--- src/rtl/poly_fg_keygen_seq.sv ---
// poly_fg_keygen_seq
// Drives the shared Gaussian sampler twice per key attempt (f, then g),
// streams each accepted coefficient to the coefficient buffer and, when
// POLY_FG_SEQ_NORM_CHECK_EN is defined, accumulates ||f||^2 + ||g||^2 and
// rejects/restarts the attempt when the norm reaches NORM_BOUND.
// Without the macro, CHECK always accepts and retry_cnt is tied to 0.
//
// Handshake: the sampler offers a coefficient with smp_valid; every cycle
// in GEN_F/GEN_G with smp_valid high is an accept (there is no ready
// back-pressure, gen_ena is the only flow control toward the sampler).
module poly_fg_keygen_seq #(
  parameter int LOGN       = 9,
  parameter int NORM_BOUND = 16823
) (
  input  logic            clk,
  input  logic            rst,
  input  logic            start,
  input  logic            abort,
  output logic            gen_ena,
  input  logic            smp_valid,
  input  logic [7:0]      smp,
  output logic            wr_en,
  output logic            wr_sel,
  output logic [LOGN-1:0] wr_addr,
  output logic [7:0]      wr_data,
  output logic            busy,
  output logic            done,
  output logic [7:0]      retry_cnt,
  output logic [2:0]      dbg_state
);

  typedef enum logic [2:0] {
    S_IDLE  = 3'd0,
    S_GEN_F = 3'd1,
    S_GAP   = 3'd2,
    S_GEN_G = 3'd3,
    S_CHECK = 3'd4,
    S_DONE  = 3'd5
  } state_t;

  state_t          state_q, state_d;
  logic [LOGN-1:0] idx_q;
  logic            gap_to_g_q;   // 1: GAP returns to GEN_G, 0: GAP returns to GEN_F
  logic            accept;
  logic            last_idx;
  logic            start_go;
  logic            norm_ok;
  logic            gen_ena_d, done_d, wr_en_d;

  assign accept   = ((state_q == S_GEN_F) || (state_q == S_GEN_G)) && smp_valid;
  assign last_idx = &idx_q;
  assign start_go = (state_q == S_IDLE) && start && !abort;
  assign dbg_state = state_q;

`ifdef POLY_FG_SEQ_NORM_CHECK_EN
  logic [24:0] acc_q;
  logic [7:0]  retry_q;
  logic [7:0]  smp_mag;
  logic [15:0] smp_sq;

  // Magnitude of the signed sample; -128 maps to 128, so the square is at most 16384
  assign smp_mag   = smp[7] ? (8'd0 - smp) : smp;
  assign smp_sq    = 16'(smp_mag) * 16'(smp_mag);
  assign norm_ok   = (acc_q < 25'(NORM_BOUND));
  assign retry_cnt = retry_q;

  // Norm accumulator and saturating reject counter
  always_ff @(posedge clk or posedge rst) begin
    if (rst) begin
      acc_q   <= '0;
      retry_q <= '0;
    end else if (start_go) begin
      acc_q   <= '0;
      retry_q <= '0;
    end else if ((state_q == S_CHECK) && !norm_ok && !abort) begin
      acc_q   <= '0;
      retry_q <= (retry_q == 8'hFF) ? retry_q : retry_q + 8'd1;
    end else if (accept) begin
      acc_q   <= acc_q + 25'(smp_sq);
    end
  end
`else
  assign norm_ok   = 1'b1;
  assign retry_cnt = 8'd0;
`endif

  // State register
  always_ff @(posedge clk or posedge rst) begin
    if (rst) state_q <= S_IDLE;
    else     state_q <= state_d;
  end

  // Next-state logic; abort overrides every transition
  always_comb begin
    state_d = state_q;
    if (abort) begin
      state_d = S_IDLE;
    end else begin
      case (state_q)
        S_IDLE:  if (start) state_d = S_GEN_F;
        S_GEN_F: if (accept && last_idx) state_d = S_GAP;
        S_GAP:   state_d = gap_to_g_q ? S_GEN_G : S_GEN_F;
        S_GEN_G: if (accept && last_idx) state_d = S_CHECK;
        S_CHECK: state_d = norm_ok ? S_DONE : S_GAP;
        S_DONE:  state_d = S_IDLE;
        default: state_d = S_IDLE;
      endcase
    end
  end

  // Output decode; strobes are derived from the next state and registered below
  always_comb begin
    busy      = (state_q != S_IDLE);
    gen_ena_d = (state_d == S_GEN_F) || (state_d == S_GEN_G);
    done_d    = (state_d == S_DONE);
    wr_en_d   = accept && !abort;
  end

  // Registered outputs toward the sampler and the coefficient buffer
  always_ff @(posedge clk or posedge rst) begin
    if (rst) begin
      gen_ena <= 1'b0;
      done    <= 1'b0;
      wr_en   <= 1'b0;
      wr_sel  <= 1'b0;
      wr_addr <= '0;
      wr_data <= '0;
    end else begin
      gen_ena <= gen_ena_d;
      done    <= done_d;
      wr_en   <= wr_en_d;
      if (accept) begin
        wr_sel  <= (state_q == S_GEN_G);
        wr_addr <= idx_q;
        wr_data <= smp;
      end
    end
  end

  // Coefficient index (wraps naturally at n-1) and GAP return target
  always_ff @(posedge clk or posedge rst) begin
    if (rst) begin
      idx_q      <= '0;
      gap_to_g_q <= 1'b0;
    end else begin
      if (start_go)    idx_q <= '0;
      else if (accept) idx_q <= idx_q + 1'b1;

      if ((state_q == S_GEN_F) && accept && last_idx && !abort) gap_to_g_q <= 1'b1;
      else if ((state_q == S_CHECK) && !abort)                  gap_to_g_q <= 1'b0;
    end
  end

endmodule

--- config.mk ---
export PLATFORM = ihp-sg13g2
export DESIGN_NAME = poly_fg_keygen_seq
export DESIGN_NICKNAME = d
export VERILOG_FILES = /design/src/rtl/poly_fg_keygen_seq.sv
export SDC_FILE = /design/constraint.sdc
export NUM_CORES = 1
export LEC_CHECK = 0
export ABC_AREA = 1
export BUFFER_PORTS_ARGS = -buffer_cell sg13g2_buf_2
export CORE_UTILIZATION = 55
export DETAILED_ROUTE_END_ITERATION = 10
export PLACE_DENSITY = 0.88
export SYNTH_ARGS = -nofsm -noshare
export SYNTH_HDL_FRONTEND = slang
export SYNTH_SLANG_ARGS = --single-unit
--- constraint.sdc ---
create_clock -name clk -period 2.9 [get_ports clk]
set_input_delay 0.29 -clock clk [delete_from_list [all_inputs] [get_ports clk]]
set_output_delay 0.29 -clock clk [all_outputs]
set_load 0.005 [all_outputs]
--- ihp-sg13g2_excerpts/config.mk ---
# Some lines of ihp-sg13g2/config.mk
# A value set with ?= is a default, which the design's own settings replace.
export DONT_USE_CELLS += \
sg13g2_lgcp_1 \
sg13g2_sighold \
sg13g2_slgcp_1 \
sg13g2_dfrbp_2
export IO_PLACER_V ?= Metal2
export IO_PLACER_H ?= Metal3
export MIN_ROUTING_LAYER    ?= Metal2
export MAX_ROUTING_LAYER    ?= Metal5
--- ihp-sg13g2_excerpts/tech.lef ---
# Some lines of ihp-sg13g2/lef/sg13g2_tech.lef
LAYER Metal1
  TYPE ROUTING ;
  DIRECTION HORIZONTAL ;
  PITCH 0.42 ;
  WIDTH 0.16 ;
END Metal1
LAYER Metal2
  TYPE ROUTING ;
  DIRECTION VERTICAL ;
  PITCH 0.48 ;
  WIDTH 0.20 ;
END Metal2
LAYER Metal3
  TYPE ROUTING ;
  DIRECTION HORIZONTAL ;
  PITCH 0.42 ;
  WIDTH 0.20 ;
END Metal3
LAYER Metal4
  TYPE ROUTING ;
  DIRECTION VERTICAL ;
  PITCH 0.48 ;
  WIDTH 0.20 ;
END Metal4
LAYER Metal5
  TYPE ROUTING ;
  DIRECTION HORIZONTAL ;
  PITCH 0.42 ;
  WIDTH 0.20 ;
END Metal5
# Some lines of ihp-sg13g2/lef/sg13g2_stdcell.lef
SITE CoreSite
  CLASS CORE ;
  SIZE 0.48 BY 3.78 ;
END CoreSite
--- ihp-sg13g2_excerpts/setRC.tcl ---
# Some lines of ihp-sg13g2/setRC.tcl
# kohm/um and pF/um, for estimates until the routed wires are extracted.
set_layer_rc -layer Metal2 -resistance 2.53519E-03 -capacitance 1.69121E-04
set_layer_rc -layer Metal3 -resistance 1.54329E-03 -capacitance 1.82832E-04
set_layer_rc -layer Metal4 -resistance 6.31424E-04 -capacitance 1.66454E-04
set_layer_rc -layer Metal5 -resistance 6.84051E-04 -capacitance 8.57431E-05
set_wire_rc -signal -resistance 2.07259E-03 -capacitance 1.73072E-04
set_wire_rc -clock -resistance 2.48603E-03 -capacitance 1.44812E-04
--- ihp-sg13g2_excerpts/cells.lib ---
/* Parts of the Liberty data used for synthesis and timing (excerpt, values as in the source). It
   holds, for a selection of cell families, the type with the most instances after synthesis of the
   first run. It also covers part of the worst setup path after layout of the first run. Some of
   that path's arcs have their delay table, in full. Further tables are examples, with their first
   few index points only. Everything else is left out. */
/* ihp-sg13g2/lib/sg13g2_stdcell_typ_1p20V_25C.lib */
library (sg13g2_stdcell_typ_1p20V_25C) {
  delay_model : table_lookup;
  capacitive_load_unit (1,pf);
  leakage_power_unit : "1pW";
  time_unit : "1ns";
  voltage_unit : "1V";
  input_threshold_pct_fall : 50;
  input_threshold_pct_rise : 50;
  nom_temperature : 25;
  nom_voltage : 1.2;
  output_threshold_pct_fall : 50;
  output_threshold_pct_rise : 50;
  slew_lower_threshold_pct_fall : 20;
  slew_lower_threshold_pct_rise : 20;
  slew_upper_threshold_pct_fall : 80;
  slew_upper_threshold_pct_rise : 80;
  operating_conditions (sg13g2_stdcell_typ_1p20V_25C) {
    process : 1;
    temperature : 25;
    voltage : 1.2;
  }
  power_lut_template (POWER_7x7ds1) {
    variable_1 : input_transition_time;
    variable_2 : total_output_net_capacitance;
  }
  lu_table_template (TIMING_DELAY_7x7ds1) {
    variable_1 : input_net_transition;
    variable_2 : total_output_net_capacitance;
  }
  power_lut_template (passive_POWER_7x1ds1) {
    variable_1 : input_transition_time;
  }
  cell (sg13g2_dfrbpq_1) {
    area : 48.9888;
    cell_leakage_power : 510.516;
    pin (Q) {
      direction : "output";
      function : "IQ";
      max_capacitance : 0.3;
    }
    pin (CLK) {
      direction : "input";
      capacitance : 0.00276968;
      rise_capacitance : 0.00296935;
      fall_capacitance : 0.00253673;
      internal_power () {
        rise_power (passive_POWER_7x1ds1) {
          index_1 ("0.0186, 0.0966, 0.174");
          values ( \
            "0.0110468, 0.0106605, 0.0106869" \
          );
        }
      }
    }
    pin (D) {
      direction : "input";
      capacitance : 0.00141962;
      rise_capacitance : 0.00140953;
      fall_capacitance : 0.00142972;
    }
    pin (RESET_B) {
      direction : "input";
      capacitance : 0.00508666;
      rise_capacitance : 0.00509659;
      fall_capacitance : 0.00507838;
    }
    ff (IQ,IQN) {
      clear : "RESET_B'";
      clocked_on : "CLK";
      next_state : "D";
    }
  }
  cell (sg13g2_inv_1) {
    area : 5.4432;
    cell_leakage_power : 63.0032;
    pin (Y) {
      direction : "output";
      function : "!(A)";
      max_capacitance : 0.3;
      timing () {
        related_pin : "A";
        timing_sense : negative_unate;
        timing_type : combinational;
        cell_rise (TIMING_DELAY_7x7ds1) {
          index_1 ("0.0186, 0.0966, 0.174, 0.3294, 0.6408, 1.263, 2.5074");
          index_2 ("0.001, 0.0234, 0.039, 0.0648, 0.108, 0.18, 0.3");
          values ( \
            "0.0205647, 0.0848969, 0.128137, 0.199515, 0.318905, 0.518173, 0.849492", \
            "0.0398334, 0.127379, 0.172342, 0.243951, 0.363448, 0.563548, 0.894211", \
            "0.0494593, 0.16103, 0.211237, 0.285953, 0.405855, 0.604919, 0.93662", \
            "0.06145, 0.213087, 0.276414, 0.363301, 0.491278, 0.693125, 1.02497", \
            "0.0755205, 0.288689, 0.374069, 0.487653, 0.64212, 0.86334, 1.20383", \
            "0.0904964, 0.386189, 0.508826, 0.663145, 0.869187, 1.1435, 1.52963", \
            "0.103076, 0.507299, 0.680755, 0.904929, 1.19043, 1.56201, 2.05537" \
          );
        }
      }
    }
    pin (A) {
      direction : "input";
      capacitance : 0.00286745;
      rise_capacitance : 0.0029192;
      fall_capacitance : 0.00281571;
    }
  }
  cell (sg13g2_mux2_1) {
    area : 18.144;
    cell_leakage_power : 246.339;
    pin (X) {
      direction : "output";
      function : "(!S*A0)+(S*A1)";
      max_capacitance : 0.3;
      internal_power () {
        related_pin : "S";
        rise_power (POWER_7x7ds1) {
          index_1 ("0.0186, 0.0966");
          index_2 ("0.001, 0.0234");
          values ( \
            "0.00907677, 0.00945737", \
            "0.00898543, 0.00934673" \
          );
        }
      }
    }
    pin (A0) {
      direction : "input";
      capacitance : 0.00278055;
      rise_capacitance : 0.00282301;
      fall_capacitance : 0.00273808;
    }
    pin (A1) {
      direction : "input";
      capacitance : 0.00288461;
      rise_capacitance : 0.0029269;
      fall_capacitance : 0.00284232;
    }
    pin (S) {
      direction : "input";
      capacitance : 0.00505031;
      rise_capacitance : 0.00509659;
      fall_capacitance : 0.00500403;
    }
  }
  cell (sg13g2_nand2_1) {
    area : 7.2576;
    cell_leakage_power : 81.2456;
    pin (Y) {
      direction : "output";
      function : "!(A*B)";
      max_capacitance : 0.3;
      timing () {
        related_pin : "B";
        timing_sense : negative_unate;
        timing_type : combinational;
        cell_fall (TIMING_DELAY_7x7ds1) {
          index_1 ("0.0186, 0.0966, 0.174, 0.3294, 0.6408, 1.263, 2.5074");
          index_2 ("0.001, 0.0234, 0.039, 0.0648, 0.108, 0.18, 0.3");
          values ( \
            "0.0350609, 0.128175, 0.191859, 0.297118, 0.473446, 0.766725, 1.25585", \
            "0.0596944, 0.16506, 0.229528, 0.335047, 0.5114, 0.805367, 1.2942", \
            "0.0739712, 0.196359, 0.264002, 0.370969, 0.547623, 0.84148, 1.33094", \
            "0.0923331, 0.247586, 0.323694, 0.43819, 0.618674, 0.913244, 1.40263", \
            "0.116725, 0.327295, 0.421046, 0.55329, 0.750662, 1.05624, 1.54838", \
            "0.151386, 0.445147, 0.56843, 0.735453, 0.970356, 1.31214, 1.83084", \
            "0.202186, 0.606791, 0.781096, 1.00635, 1.30755, 1.72415, 2.31785" \
          );
        }
      }
    }
    pin (A) {
      direction : "input";
      capacitance : 0.00288593;
      rise_capacitance : 0.00292764;
      fall_capacitance : 0.00284422;
    }
    pin (B) {
      direction : "input";
      capacitance : 0.00297812;
      rise_capacitance : 0.00309603;
      fall_capacitance : 0.0028602;
    }
  }
  cell (sg13g2_nor2_1) {
    area : 7.2576;
    cell_leakage_power : 82.9235;
    pin (Y) {
      direction : "output";
      function : "!(A+B)";
      max_capacitance : 0.3;
    }
    pin (A) {
      direction : "input";
      capacitance : 0.00304068;
      rise_capacitance : 0.00301218;
      fall_capacitance : 0.00306918;
    }
    pin (B) {
      direction : "input";
      capacitance : 0.00291906;
      rise_capacitance : 0.00299277;
      fall_capacitance : 0.00284534;
    }
  }
}
### Yosys cells after proc, flatten, opt, wreduce, memory -nomap -nowiden

Cells that the tools add are included.

| operators by class | value |
|---|---|
| eq/ne operators | 7 |
| mux-type cells | 10 |
| add/sub/neg operators | 1 |
| reductions and logical operators | 17 |

Operator list:

| cell | number |
|---|---|
| $mux 9 | 2 |
| $pmux 3 s5 | 1 |
| $mux 3 | 4 |
| $add 9x1->9 const B | 1 |
| $eq 3x2->1 const B | 3 |
| $logic_and 1x1->1 | 9 |
| $reduce_and 9->1 | 1 |
| $eq 3x1->1 const B | 2 |
| $eq 3x3->1 const B | 2 |
| $reduce_bool 2->1 | 2 |
| $logic_not 3->1 | 1 |
| $reduce_bool 3->1 | 1 |
| $logic_or 1x1->1 | 2 |
| $mux 1 | 2 |
| $mux 2 | 1 |
| $logic_not 1->1 | 1 |

| storage, ports and cells | value |
|---|---|
| word-level logic and storage cells | 44 |
| output and inout bits | 33 |
| flip-flop bits (word level) | 34 |
| bits of input ports | 13 |

### Logic depth before layout (Yosys ltp)

Gate-level depths: netlist of the first run.

| logic depth | value |
|---|---|
| depth after elaboration | 9 |
| gate-level depth with buffers | 10 |
| gate-level depth less buffers | 10 |

### Worst setup path before layout of the first run

Ideal clock, no wire load.

| path | value |
|---|---|
| path type | input to register |
| from | in smp_valid |
| to | reg gap_to_g_q |
| required time | 2.781 ns |
| data arrival time | 0.874 ns |
| path slack | 1.907 ns |
| cell stages on the path | 7 |
| setup time | 0.119 ns |
| buffers on the path | 0 |
| path through | nand3_1 -> nor3_2 -> nand3_1 -> nand2_1 -> nand3_1 -> nand2_1 -> nand2_1 |

| on the way | value |
|---|---|
| cells in the longest elaborated chain, start to end | 5 |
| elaborated cells on any way between the ends | 6 |
| those cells by class | 1 x mux; 5 x reduce/logical |

RTL lines:

| item | RTL line | RTL |
|---|---|---|
| start: declaration | 20 | `input logic smp_valid,` |
| $logic_and 1x1->1 * | 50 | `assign accept = ((state_q == S_GEN_F) \|\| (state_q == S_GEN_G)) && smp_valid;` |
| $logic_and 1x1->1 * (3 in series) | 149 | `if ((state_q == S_GEN_F) && accept && last_idx && !abort) gap_to_g_q <= 1'b1;` |
| $mux 1 or $reduce_bool 2->1 (tied branches) | n/a |  |
| end signal: assignment | 144 | `gap_to_g_q <= 1'b0;` |
| end signal: assignment | 149 |  |
| end signal: assignment | 150 | `else if ((state_q == S_CHECK) && !abort) gap_to_g_q <= 1'b0;` |
| end: declaration | 43 | `logic gap_to_g_q;` |

Mark *: on every way between the ends. The rest lies on a longest branch, timed or not.
A chain may end at the register's enable or synchronous reset.

### Worst setup path in the final report of the first run

| path | value |
|---|---|
| from | reg state_q[2] (netlist: dbg_state[2]) |
| to | reg idx_q[6] |

| on the way | value |
|---|---|
| cells in the longest elaborated chain, start to end | 4 |
| elaborated cells on any way between the ends | 9 |
| those cells by class | 2 x eq/ne; 1 x mux; 6 x reduce/logical |

RTL lines:

| item | RTL line | RTL |
|---|---|---|
| start: declaration | 41 | `state_t state_q, state_d;` |
| start signal: assignment | 90 | `else state_q <= state_d;` |
| $eq 3x1->1, or another cell as far along | 50 |  |
| $logic_or 1x1->1 or $logic_and 1x1->1 (tied branches) | 50, 52 |  |
| $logic_and 1x1->1 (on tied branches) | 50, 52 |  |
| $reduce_bool 2->1 (no source line) or $mux 9 (tied branches) | n/a |  |
| end signal: assignment | 147 | `else if (accept) idx_q <= idx_q + 1'b1;` |
| end: declaration | 42 | `logic [LOGN-1:0] idx_q;` |

Several ways; a longest one is shown, not always the timed one.

### The excerpt's cells in the synthesized netlist of the first run

Instances and area:

| cell | number | total area (µm²) |
|---|---|---|
| dfrbpq_1 | 34 | 1665.6 |
| nand2_1 | 22 | 159.7 |
| inv_1 | 19 | 103.4 |
| nor2_1 | 15 | 108.9 |
| mux2_1 | 9 | 163.3 |
| other types (14) | 54 | 491.7 |
| total | 153 | 2692.6 |

### Cell delays on the worst setup path of the routed design of the first run

With extracted wires. A load is pins plus wire; the timer also models wire resistance, so a delay can differ from the table's value at that load.

| launch | value |
|---|---|
| path type | register to register |
| clock arrival at the launching flip-flop | 0.2191 ns |

Arc by arc:

| cell | pins | edge in and out | wire delay to the input (ns) | slew at the input (ns) | load capacitance (pF) | cell delay (ns) | output arrival (ns) |
|---|---|---|---|---|---|---|---|
| dfrbpq_1 | CLK -> Q | rise -> fall | 0.0000 | 0.0396 | 0.0199 | 0.2106 | 0.4296 |
| inv_2 | A -> Y | fall -> rise | 0.0001 | 0.0687 | 0.0162 | 0.0556 | 0.4854 |
| nand3_1 | A -> Y | rise -> fall | 0.0001 | 0.0472 | 0.0232 | 0.1922 | 0.6777 |
| buf_1 | A -> X | fall -> fall | 0.0002 | 0.2075 | 0.0363 | 0.1990 | 0.8769 |
| inv_2 | A -> Y | fall -> rise | 0.0002 | 0.1189 | 0.0160 | 0.0687 | 0.9458 |
| nand2_1 | B -> Y | rise -> fall | 0.0002 | 0.0552 | 0.0102 | 0.0872 | 1.0331 |
| nor2_2 | B -> Y | fall -> rise | 0.0001 | 0.0791 | 0.0168 | 0.1022 | 1.1353 |
| nand2_1 | A -> Y | rise -> fall | 0.0002 | 0.0918 | 0.0089 | 0.0907 | 1.2262 |
| inv_1 | A -> Y | fall -> rise | 0.0001 | 0.0711 | 0.0080 | 0.0586 | 1.2849 |
| nor2_1 | B -> Y | rise -> fall | 0.0000 | 0.0485 | 0.0039 | 0.0380 | 1.3230 |
| nor3_1 | C -> Y | fall -> rise | 0.0000 | 0.0326 | 0.0039 | 0.0856 | 1.4086 |

| end of the path | value |
|---|---|
| data arrival time | 1.4087 ns |
| required time | 2.9850 ns |
| path slack | 1.5763 ns |

==> Implementation_results.wiki, run 1 <==
{| class="wikitable"
! Metric !! Value
|-
| Count of standard-cell rows || 18
|-
| Count of routing violations after the opening detailed-route iteration || 72
|-
| Maximum net fanout on the critical path || 8
|-
| Hold Crit Endpoint || dbg_state[2]
|-
| Period utilisation layout || 45.6%
|-
| Die height || 105 um
|-
| Bufs on Longest Clock Path || 2
|-
| Period minus WS final || 1.32 ns
|-
| Setup repair after global routing missed its margin || false
|-
| Mean instance size in the synthesized netlist || 17.6 um^2
|-
| Initial Util || 56.9%
|-
| Total CTS buffers || 9
|-
| Setup Fix Bufs, Post-CTS || 0
|-
| CTS tree || built
|-
| Power density of the placed cells || 316 nW/um^2
|-
| Endpoint of the worst-slack reg-to-reg timing path || idx_q[6]
|-
| Setup TNS || 0 ns
|-
| Max-fanout violation count || 0
|-
| Final non-filler cell area || 3220 um^2
|-
| Total I/O pin count || 46
|-
| Metal2 Routed Length || 2790 um
|-
| Startpoint of the most critical register-to-register path || dbg_state[2]
|-
| Result of the run || complete, no violations
|-
| Initial DRT Pass Iterations || 4
|-
| Most used standard cells in the synthesized netlist || dfrbpq_1, nand2_1, inv_1
|-
| Max-Slew Margin vs Limit || 91.0%
|-
| HPWL after DPL || 3750 um
|-
| Proportion of layout cells with a drive suffix above 1 || 24.3%
|-
| Fmax achieved || 0.755 GHz
|-
| Main combinational cell family by area after synthesis || simple AND/OR/NAND/NOR gates
|-
| DR WL Metal3 || 1850 um
|-
| Global-route wire length before repair || 7560 um
|-
| Count leader, synth || dfrbpq_1
|-
| Peak ir drop on the vdd network || 1.91 mV
|-
| Post-detailed-route count of antenna-violating nets || 0
|-
| Grt ovf || 0
|-
| Crit path arrival time || 1.41 ns
|-
| Count of cells along the worst register-to-register path || 10
|-
| Buffers on Ports || 37
|-
| Aggregate global-route resource usage || 6.50%
|-
| Core occupancy in the finished layout || 67.9%
|-
| H-tree depth reported by CTS || 3
|-
| Pin count of the biggest net entering global routing || 9
|-
| Cell taking the most area after synthesis || dfrbpq_1
|-
| Wire per inst || 22.6 um
|-
| Count of cell types in the netlist || 19
|-
| Net total in the final layout || 219
|-
| Worst min path class || primary input to flop
|-
| Number of sinks handled by clock tree synthesis || 34
|-
| Number of max-slew violations in the final report || 0
|-
| Required time at the endpoint of the critical path || 2.98 ns
|-
| Leakage Power || 0.114 uW
|-
| Fraction of synthesized area in multiplexers || 6.06%
|-
| Post-CTS Hold Buffers || 0
|-
| Area share of the leading cell type in the synthesized netlist || 61.9%
|-
| Clk_skew || 0.00279 ns
|-
| Post-synthesis cell count || 153
|-
| Per-cell via count in the routed design || 5.65
|-
| Gp weighted congestion || 0.506
|-
| Tap cells || 0
|-
| Hold Violations, Final || 0
|-
| Clock insertion delay at the later pin of the skew report || 0.22 ns
|-
| WL Metal4 || 111 um
|-
| Slew @ Worst Pin || 0.225 ns
|-
| Vias in the first global route || 1,173
|-
| Clock slew at the register clock pins of the worst setup and hold paths || 0.04 ns
|-
| Reported max-cap violation count || 0
|-
| Clock root buffer || buf_4
|-
| Hold path cells || 2
|-
| Xor/xnor share of the synthesized area || 0%
|-
| Die width || 105 um
|-
| Total vias in the final route || 1,187
|-
| Core Region || 4740 um^2
|-
| Launch point of the worst hold path || abort
|-
| Total of endpoints with negative setup slack in the final report || 0
|-
| Proportion of synthesized chip area in sequential cells || 61.9%
|-
| Number of antenna violations at the first check in global routing || 0
|-
| Element type at the critical path end || flop
|-
| Post-Syn Area || 2690 um^2
|-
| Synthesis Warnings || 1
|-
| Setup crit start kind || flop
|-
| Largest cells by area after synthesis || dfrbpq_1, mux2_1, nand2_1
|-
| DRC errors left || 0
|-
| Filler cells || 219
|-
| Area overhead of the layout relative to synthesis || 19.5%
|-
| Post-cts resize count || 0
|-
| Total of flip-flops plus latches after synthesis || 34
|-
| Category of the most critical setup path || flop to flop
|-
| Minimum setup slack among reg-to-reg paths || 1.58 ns
|-
| Die footprint || 11,000 um^2
|-
| Top FF cell, synth || dfrbpq_1
|-
| Total inserted antenna cells || 0
|-
| Area after DPL || 3050 um^2
|-
| Simple-gate portion of the synthesized area || 19.5%
|-
| Complex-gate fraction of the synthesized area || 4.51%
|-
| Total Wirelength || 4750 um
|}
## report_power, final
part	internal [uW]	total (uW)	switching, uW
sequential	688	702	14.3
clock	120	228	108
combinational	45.0	85.8	40.8
## cells in the final DEF (no fill, tap or decap), types with 9 or more instances in the layout
cell      count
nand2_1      22
buf_2        37
nand3_1      10
buf_1         9
mux2_1        9
inv_1        25
buf_4         9
dfrbpq_1     34
nor3_1       12
nor2_1       15
## sequential cells by signal, summed over array words and instances, names as in the netlist
name / flops
gap_to_g_q: 1
wr_sel: 1
gen_ena: 1
wr_en: 1
dbg_state: 3
wr_addr: 9
done: 1
wr_data: 8
idx_q: 9
## cell type report
| cell class | instances | area [um^2] | share of cell area (%) |
|---|---|---|---|
| sequential | 34 | 1670 | 51.8 |
| multi-input combinational | 86 | 811 | 25.2 |
| timing repair buffer | 46 | 401 | 12.5 |
| clock buffer | 9 | 131 | 4.06 |
| inverter | 21 | 118 | 3.67 |
| tie | 8 | 58.1 | 1.80 |
| clock inverter | 6 | 32.7 | 1.02 |
## critical path, stage by stage, from the launching register on
cell      delay, ns
dfrbpq_1       0.21
inv_2          0.06
nand3_1        0.19
buf_1          0.20
inv_2          0.07
nand2_1        0.09
nor2_2         0.10
nand2_1        0.09
inv_1          0.06
nor2_1         0.04
nor3_1         0.09
## cells by family after synthesis
logic type | after synthesis
AOI/OAI and AO/OA | 13
buffers and inverters | 32
other | 1
DFF | 34
and+or+nand+nor | 64
muxes | 9
## how the worst max path moves through the flow
stage               cells past startpoint            to         start
finish                                 10      idx_q[6]  dbg_state[2]
floorplan                               1  dbg_state[0]           rst
global placement                        6    wr_data[7]     smp_valid
global route                            8      idx_q[3]  dbg_state[2]
detailed placement                     10      idx_q[6]     smp_valid
CTS                                    10      idx_q[6]  dbg_state[2]
## metrics by stage
step	total power, uW	setup WS [ns]	hold WS (ns)	instances
3_5_place_dp	795	1.55	0.283	195
6_report	1020	1.58	0.221	210
2_1_floorplan	750	1.81	0.264	160
3_3_place_gp	791	1.63	0.279	195
5_1_grt	1050	1.48	0.204	210
4_1_cts	1020	1.62	0.217	210
## layer usage
metal   share of wire (%)  track usage, %  vias to the layer above
Metal1                  -               -                      619
Metal2                 59            18.7                      538
Metal3                 39            8.65                       30
Metal4                2.3               0                        0
Metal5                  0               0                        -
No activity file was read; power rests on OpenSTA's default activity.
==> run 2, diff against run 1 <==
Settings changed: ABC_AREA 1 to 0, CORE_UTILIZATION 55 to 51, PLACE_DENSITY 0.88 to 0.83.
Clock period 2.9 ns to 1.25 ns, I/O delays scaled along.
==> Implementation_results.wiki, run 2 <==
{| class="wikitable"
! Metric !! Value
|-
| Result of the run || complete, no violations
|-
| Clock slew at the register clock pins of the worst setup and hold paths || 0.04 ns
|-
| Proportion of layout cells with a drive suffix above 1 || 25.1%
|-
| Hold path cells || 2
|-
| Die height || 107 um
|-
| Total of flip-flops plus latches after synthesis || 34
|-
| Post-cts resize count || 0
|-
| Element type at the critical path end || flop
|-
| Initial Util || 54.3%
|-
| Clock power frac || 22.0%
|-
| Crit path arrival time || 1.28 ns
|-
| Number of max-slew violations in the final report || 0
|-
| Clk_skew || 0.00370 ns
|-
| Die footprint || 11,400 um^2
|-
| Top Metal Used || Metal4
|-
| Initial DRT Pass Iterations || 4
|-
| Cell with the largest stage delay on the worst path || dfrbpq_1
|-
| Die width || 107 um
|-
| Filler cells || 236
|-
| Mean instance size in the synthesized netlist || 20.7 um^2
|-
| Max-fanout violation count || 0
|-
| Power consumption || 2410 uW
|-
| Grt ovf || 0
|-
| Fraction of power spent switching nets || 16.6%
|-
| Number of antenna violations at the first check in global routing || 0
|-
| Total of endpoints with negative setup slack in the final report || 0
|-
| CTS tree || built
|-
| Area after DPL || 3050 um^2
|-
| Total Wirelength || 4700 um
|-
| Top FF cell, synth || dfrbpq_1
|-
| Per-cell via count in the routed design || 5.65
|-
| Number of sinks handled by clock tree synthesis || 34
|-
| Storage element area || 1670 um^2
|-
| Setup crit start kind || flop
|-
| Registers with the highest flip-flop counts || idx_q: 9 flops, wr_addr: 9 flops, wr_data: 8 flops
|-
| Count of standard-cell rows || 18
|-
| H-tree depth reported by CTS || 3
|-
| Total inserted antenna cells || 0
|-
| Fmax achieved || 0.851 GHz
|-
| Aggregate global-route resource usage || 6.03%
|-
| Count leader, synth || dfrbpq_1
|-
| Net total in the final layout || 200
|-
| Category of the most critical setup path || flop to flop
|-
| Maximum net fanout on the critical path || 4
|-
| Setup Fix Bufs, Post-CTS || 0
|-
| Clock insertion delay at the later pin of the skew report || 0.22 ns
|-
| Period utilisation layout || 94.0%
|-
| Setup TNS || 0 ns
|-
| Gp weighted congestion || 0.515
|-
| WL Metal4 || 62 um
|-
| Wire per inst || 24.6 um
|-
| Post-detailed-route count of antenna-violating nets || 0
|-
| Count of routing violations after the opening detailed-route iteration || 56
|-
| Slew @ Worst Pin || 0.238 ns
|-
| Vias in the first global route || 1,102
|-
| Logic gate share of total power || 9.2%
|-
| Synthesis Warnings || 1
|-
| Count of cells along the worst register-to-register path || 5
|-
| Worst min path class || primary input to flop
|-
| Area overhead of the layout relative to synthesis || 22.0%
|-
| Most used cells in the layout excluding fill and tap cells || buf_2, dfrbpq_1, nor2_1, buf_1, mux2_1
|-
| Post-Syn Area || 2640 um^2
|-
| Maximum cell stage delay along the critical path || 0.23 ns
|-
| Total I/O pin count || 46
|-
| Buffers on Ports || 37
|-
| Proportion of synthesized chip area in sequential cells || 63.0%
|-
| Post-synthesis cell count || 128
|-
| Worst setup slack before clock tree synthesis || 0.124 ns
|-
| Reported max-cap violation count || 0
|-
| Area used by multi-input combinational logic || 846 um^2
|-
| Largest cells by area after synthesis || dfrbpq_1, mux2_1, xnor2_1
|-
| Most used standard cells in the synthesized netlist || dfrbpq_1, nor2_1, mux2_1
|-
| Hold Violations, Final || 0
|-
| Core Region || 4870 um^2
|-
| Net load switching power || 399 uW
|-
| Core occupancy in the finished layout || 66.3%
|-
| Total CTS buffers || 9
|-
| Clock root buffer || buf_4
|-
| Internal || 2010 uW
|-
| Setup repair after global routing missed its margin || false
|-
| Leading cell type in the layout, fill and taps excluded || buf_2
|-
| Max-Slew Margin vs Limit || 90.5%
|-
| Final non-filler cell area || 3220 um^2
|-
| Global-route wire length before repair || 7130 um
|-
| Bufs on Longest Clock Path || 2
|-
| Required time at the endpoint of the critical path || 1.36 ns
|-
| Fin worst setup slack || 0.0753 ns
|-
| Worst-path cell chain || nand4_1 -> nor4_2 -> nand3_1 -> buf_1 -> mux2_1
|-
| Cell taking the most area after synthesis || dfrbpq_1
|-
| Total vias in the final route || 1,080
|-
| Part of the power in registers || 68.8%
|-
| HPWL after DPL || 3620 um
|-
| Tap cells || 0
|-
| Power density of the placed cells || 749 nW/um^2
|-
| Pin count of the biggest net entering global routing || 9
|-
| Metal2 Routed Length || 2630 um
|-
| Leakage Power || 0.120 uW
|-
| Area share of the leading cell type in the synthesized netlist || 63.0%
|-
| DRC errors left || 0
|-
| Post-CTS Hold Buffers || 0
|-
| Count of cell types in the netlist || 22
|-
| DR WL Metal3 || 2000 um
|-
| Peak ir drop on the vdd network || 3.29 mV
|-
| Period minus WS final || 1.17 ns
|}
[run 2: cell type report]
type / instances / area share (%)
timing repair buffer: 53 / 14.1
tie: 8 / 1.80
clock inverter: 6 / 1.01
multi-input combinational: 74 / 26.2
inverter: 7 / 1.18
sequential: 34 / 51.7
clock buffer: 9 / 4.05
[run 2: per-layer routing]
layer / global-route usage [%] / up-vias
Metal5: 0 / -
Metal3: 9.03 / 16
Metal1: - / 562
Metal2: 15.9 / 502
Metal4: 0 / 0
[run 2: path summary, 6_finish.rpt]
check,endpoint,start,slack [ns]
max in group asynchronous,idx_q[0],rst,0.72
max reg2reg,dbg_state[1],idx_q[4],0.08
max,dbg_state[1],idx_q[4],0.08
min,wr_en,abort,0.07
min reg2reg,wr_addr[3],wr_addr[3],0.29
min in group asynchronous,idx_q[6],rst,0.22
[run 2: metrics by stage]
step | hold slack [ns] | instances
final | 0.0711 | 191
after floorplan | 0.181 | 135
after global placement | 0.274 | 174
after global routing | 0.0506 | 191
after detailed placement | 0.279 | 174
after CTS | 0.0623 | 189
[run 2: critical path: cells and delay by family (launching register included)]
| family | cells | cell delay [ns] |
|---|---|---|
| muxes | 1 | 0.13 |
| buffers and inverters | 1 | 0.13 |
| and+or+nand+nor | 3 | 0.57 |
| DFF | 1 | 0.23 |
[run 2: power by group through the flow]
stage               Combinational [uW]  Clock, uW  Sequential (uW)
global route                       247        595             1670
CTS                                225        546             1660
detailed placement                 223          0             1680
finish                             221        531             1660
floorplan                          117          0             1670
global placement                   217          0             1670
[run 2: cells by family (layout without fill, tap and decap cells)]
group	after synthesis	in the layout	share of synthesized area [%]
and+or+nand+nor	42	42	14.1
DFF	34	34	63.0
buffers and inverters	19	75	4.74
muxes	14	14	9.61
AOI/OAI and AO/OA	10	10	3.91
xor gates and xnor gates	8	8	4.39
other	1	8	0.275
==> run 3, diff against run 2 <==
Settings changed: CORE_UTILIZATION 51 to 35, PLACE_DENSITY 0.83 to 0.61, RECOVER_POWER from default to 50.
==> Implementation_results.wiki, run 3 (same netlist as run 2, synthesis figures left out) <==
{| class="wikitable"
! Metric !! Value
|-
| Grt ovf || 0
|-
| Die width || 122 um
|-
| Power density of the placed cells || 752 nW/um^2
|-
| Per-cell via count in the routed design || 5.41
|-
| Metal2 Routed Length || 2270 um
|-
| Vias in the first global route || 1,155
|-
| Post-detailed-route count of antenna-violating nets || 0
|-
| Clock insertion delay at the later pin of the skew report || 0.22 ns
|-
| Number of max-slew violations in the final report || 0
|-
| Total Wirelength || 4560 um
|-
| Slew @ Worst Pin || 0.229 ns
|-
| Total I/O pin count || 46
|-
| Result of the run || complete, no violations
|-
| Reported max-cap violation count || 0
|-
| Core Region || 7190 um^2
|-
| Maximum net fanout on the critical path || 4
|-
| Clock root buffer || buf_4
|-
| Total CTS buffers || 9
|-
| Global-route wire length before repair || 7260 um
|-
| Initial DRT Pass Iterations || 4
|-
| DR WL Metal3 || 2270 um
|-
| Area overhead of the layout relative to synthesis || 20.6%
|-
| Die height || 122 um
|-
| Core occupancy in the finished layout || 44.4%
|-
| Count of standard-cell rows || 22
|-
| Total vias in the final route || 1,022
|-
| Tap cells || 0
|-
| H-tree depth reported by CTS || 3
|-
| Peak ir drop on the vdd network || 3.52 mV
|-
| Setup TNS || 0 ns
|-
| CTS tree || built
|-
| Aggregate global-route resource usage || 4.58%
|-
| Required time at the endpoint of the critical path || 1.32 ns
|-
| Total of endpoints with negative setup slack in the final report || 0
|-
| Category of the most critical setup path || flop to flop
|-
| Clock slew at the register clock pins of the worst setup and hold paths || 0.04 ns
|-
| Leakage Power || 0.260 uW
|-
| Clk_skew || 0.00376 ns
|-
| Most used cells in the layout excluding fill and tap cells || dfrbpq_1, buf_2, buf_1
|-
| Worst setup slack before clock tree synthesis || 0.161 ns
|-
| Registers with the highest flip-flop counts || idx_q: 9 flops, wr_addr: 9 flops, wr_data: 8 flops
|-
| Setup repair after global routing missed its margin || false
|-
| Max-Slew Margin vs Limit || 90.9%
|-
| Buffers on Ports || 37
|-
| Die footprint || 14,900 um^2
|-
| Crit path arrival time || 1.18 ns
|-
| DRC errors left || 0
|-
| Pin count of the biggest net entering global routing || 9
|-
| Wire per inst || 24.1 um
|-
| HPWL after DPL || 3550 um
|-
| WL Metal4 || 22 um
|-
| Setup Fix Bufs, Post-CTS || 0
|-
| Net total in the final layout || 198
|-
| Setup crit start kind || flop
|-
| Total inserted antenna cells || 0
|-
| Number of antenna violations at the first check in global routing || 0
|-
| Post-cts resize count || 0
|-
| Proportion of layout cells with a drive suffix above 1 || 19.0%
|-
| Bufs on Longest Clock Path || 2
|-
| Post-CTS Hold Buffers || 0
|-
| Count of routing violations after the opening detailed-route iteration || 58
|-
| Max-fanout violation count || 0
|-
| Element type at the critical path end || flop
|-
| Hold Violations, Final || 0
|-
| Fmax achieved || 0.904 GHz
|-
| Gp weighted congestion || 0.500
|-
| Leading cell type in the layout, fill and taps excluded || dfrbpq_1
|-
| Initial Util || 36.8%
|-
| Period minus WS final || 1.11 ns
|-
| Fin worst setup slack || 0.144 ns
|-
| Number of sinks handled by clock tree synthesis || 34
|-
| Period utilisation layout || 88.5%
|-
| Worst min path class || primary input to flop
|}
run 3: metal layers:
layer	up-vias	global-route usage [%]	share of wire, %
Metal5	-	0	0
Metal4	0	0	0.48
Metal3	4	8.00	50
Metal2	455	10.6	50
Metal1	563	-	-
run 3: path summary, 6_finish.rpt:
kind	slack (ns)	depth (start not counted)	start	endpoint
worst min-delay path	0.08	2	abort	dbg_state[2]
min in group asynchronous	0.19	2	rst	wr_addr[7]
max in group asynchronous	0.76	3	rst	wr_data[2]
worst max register to register	0.14	4	idx_q[4]	dbg_state[2]
worst max-delay path	0.14	4	idx_q[4]	dbg_state[2]
worst min register to register	0.28	2	wr_addr[3]	wr_addr[3]
run 3: critical path: stages, from the launching register on:
cell and delay [ns]:
dfrbpq_1 0.22, nand4_1 0.18, nor4_2 0.17, nand3_1 0.21, a221oi_1 0.18
run 3: layout make-up:
| type | instances | area [um^2] |
|---|---|---|
| timing repair buffer | 51 | 417 |
| multi-input combinational | 74 | 846 |
| tie | 8 | 58.1 |
| inverter | 7 | 38.1 |
| sequential | 34 | 1670 |
| fill | 451 | 4000 |
| clock inverter | 6 | 32.7 |
| clock buffer | 9 | 131 |
run 3: power by group:
group          total (uW)  switching (uW)  internal (uW)
Clock                 533             255            278
Combinational         209             103            106
Sequential           1660            38.2           1620
run 3: stage by stage:
step,hold slack (ns),area [um^2],total power [uW],std cells
after floorplan,0.181,2690,1790,135
final,0.0790,3190,2400,189
after CTS,0.0730,3210,2440,189
after detailed placement,0.277,3050,1900,174
after global routing,0.0584,3190,2500,189
after global placement,0.274,3050,1900,174
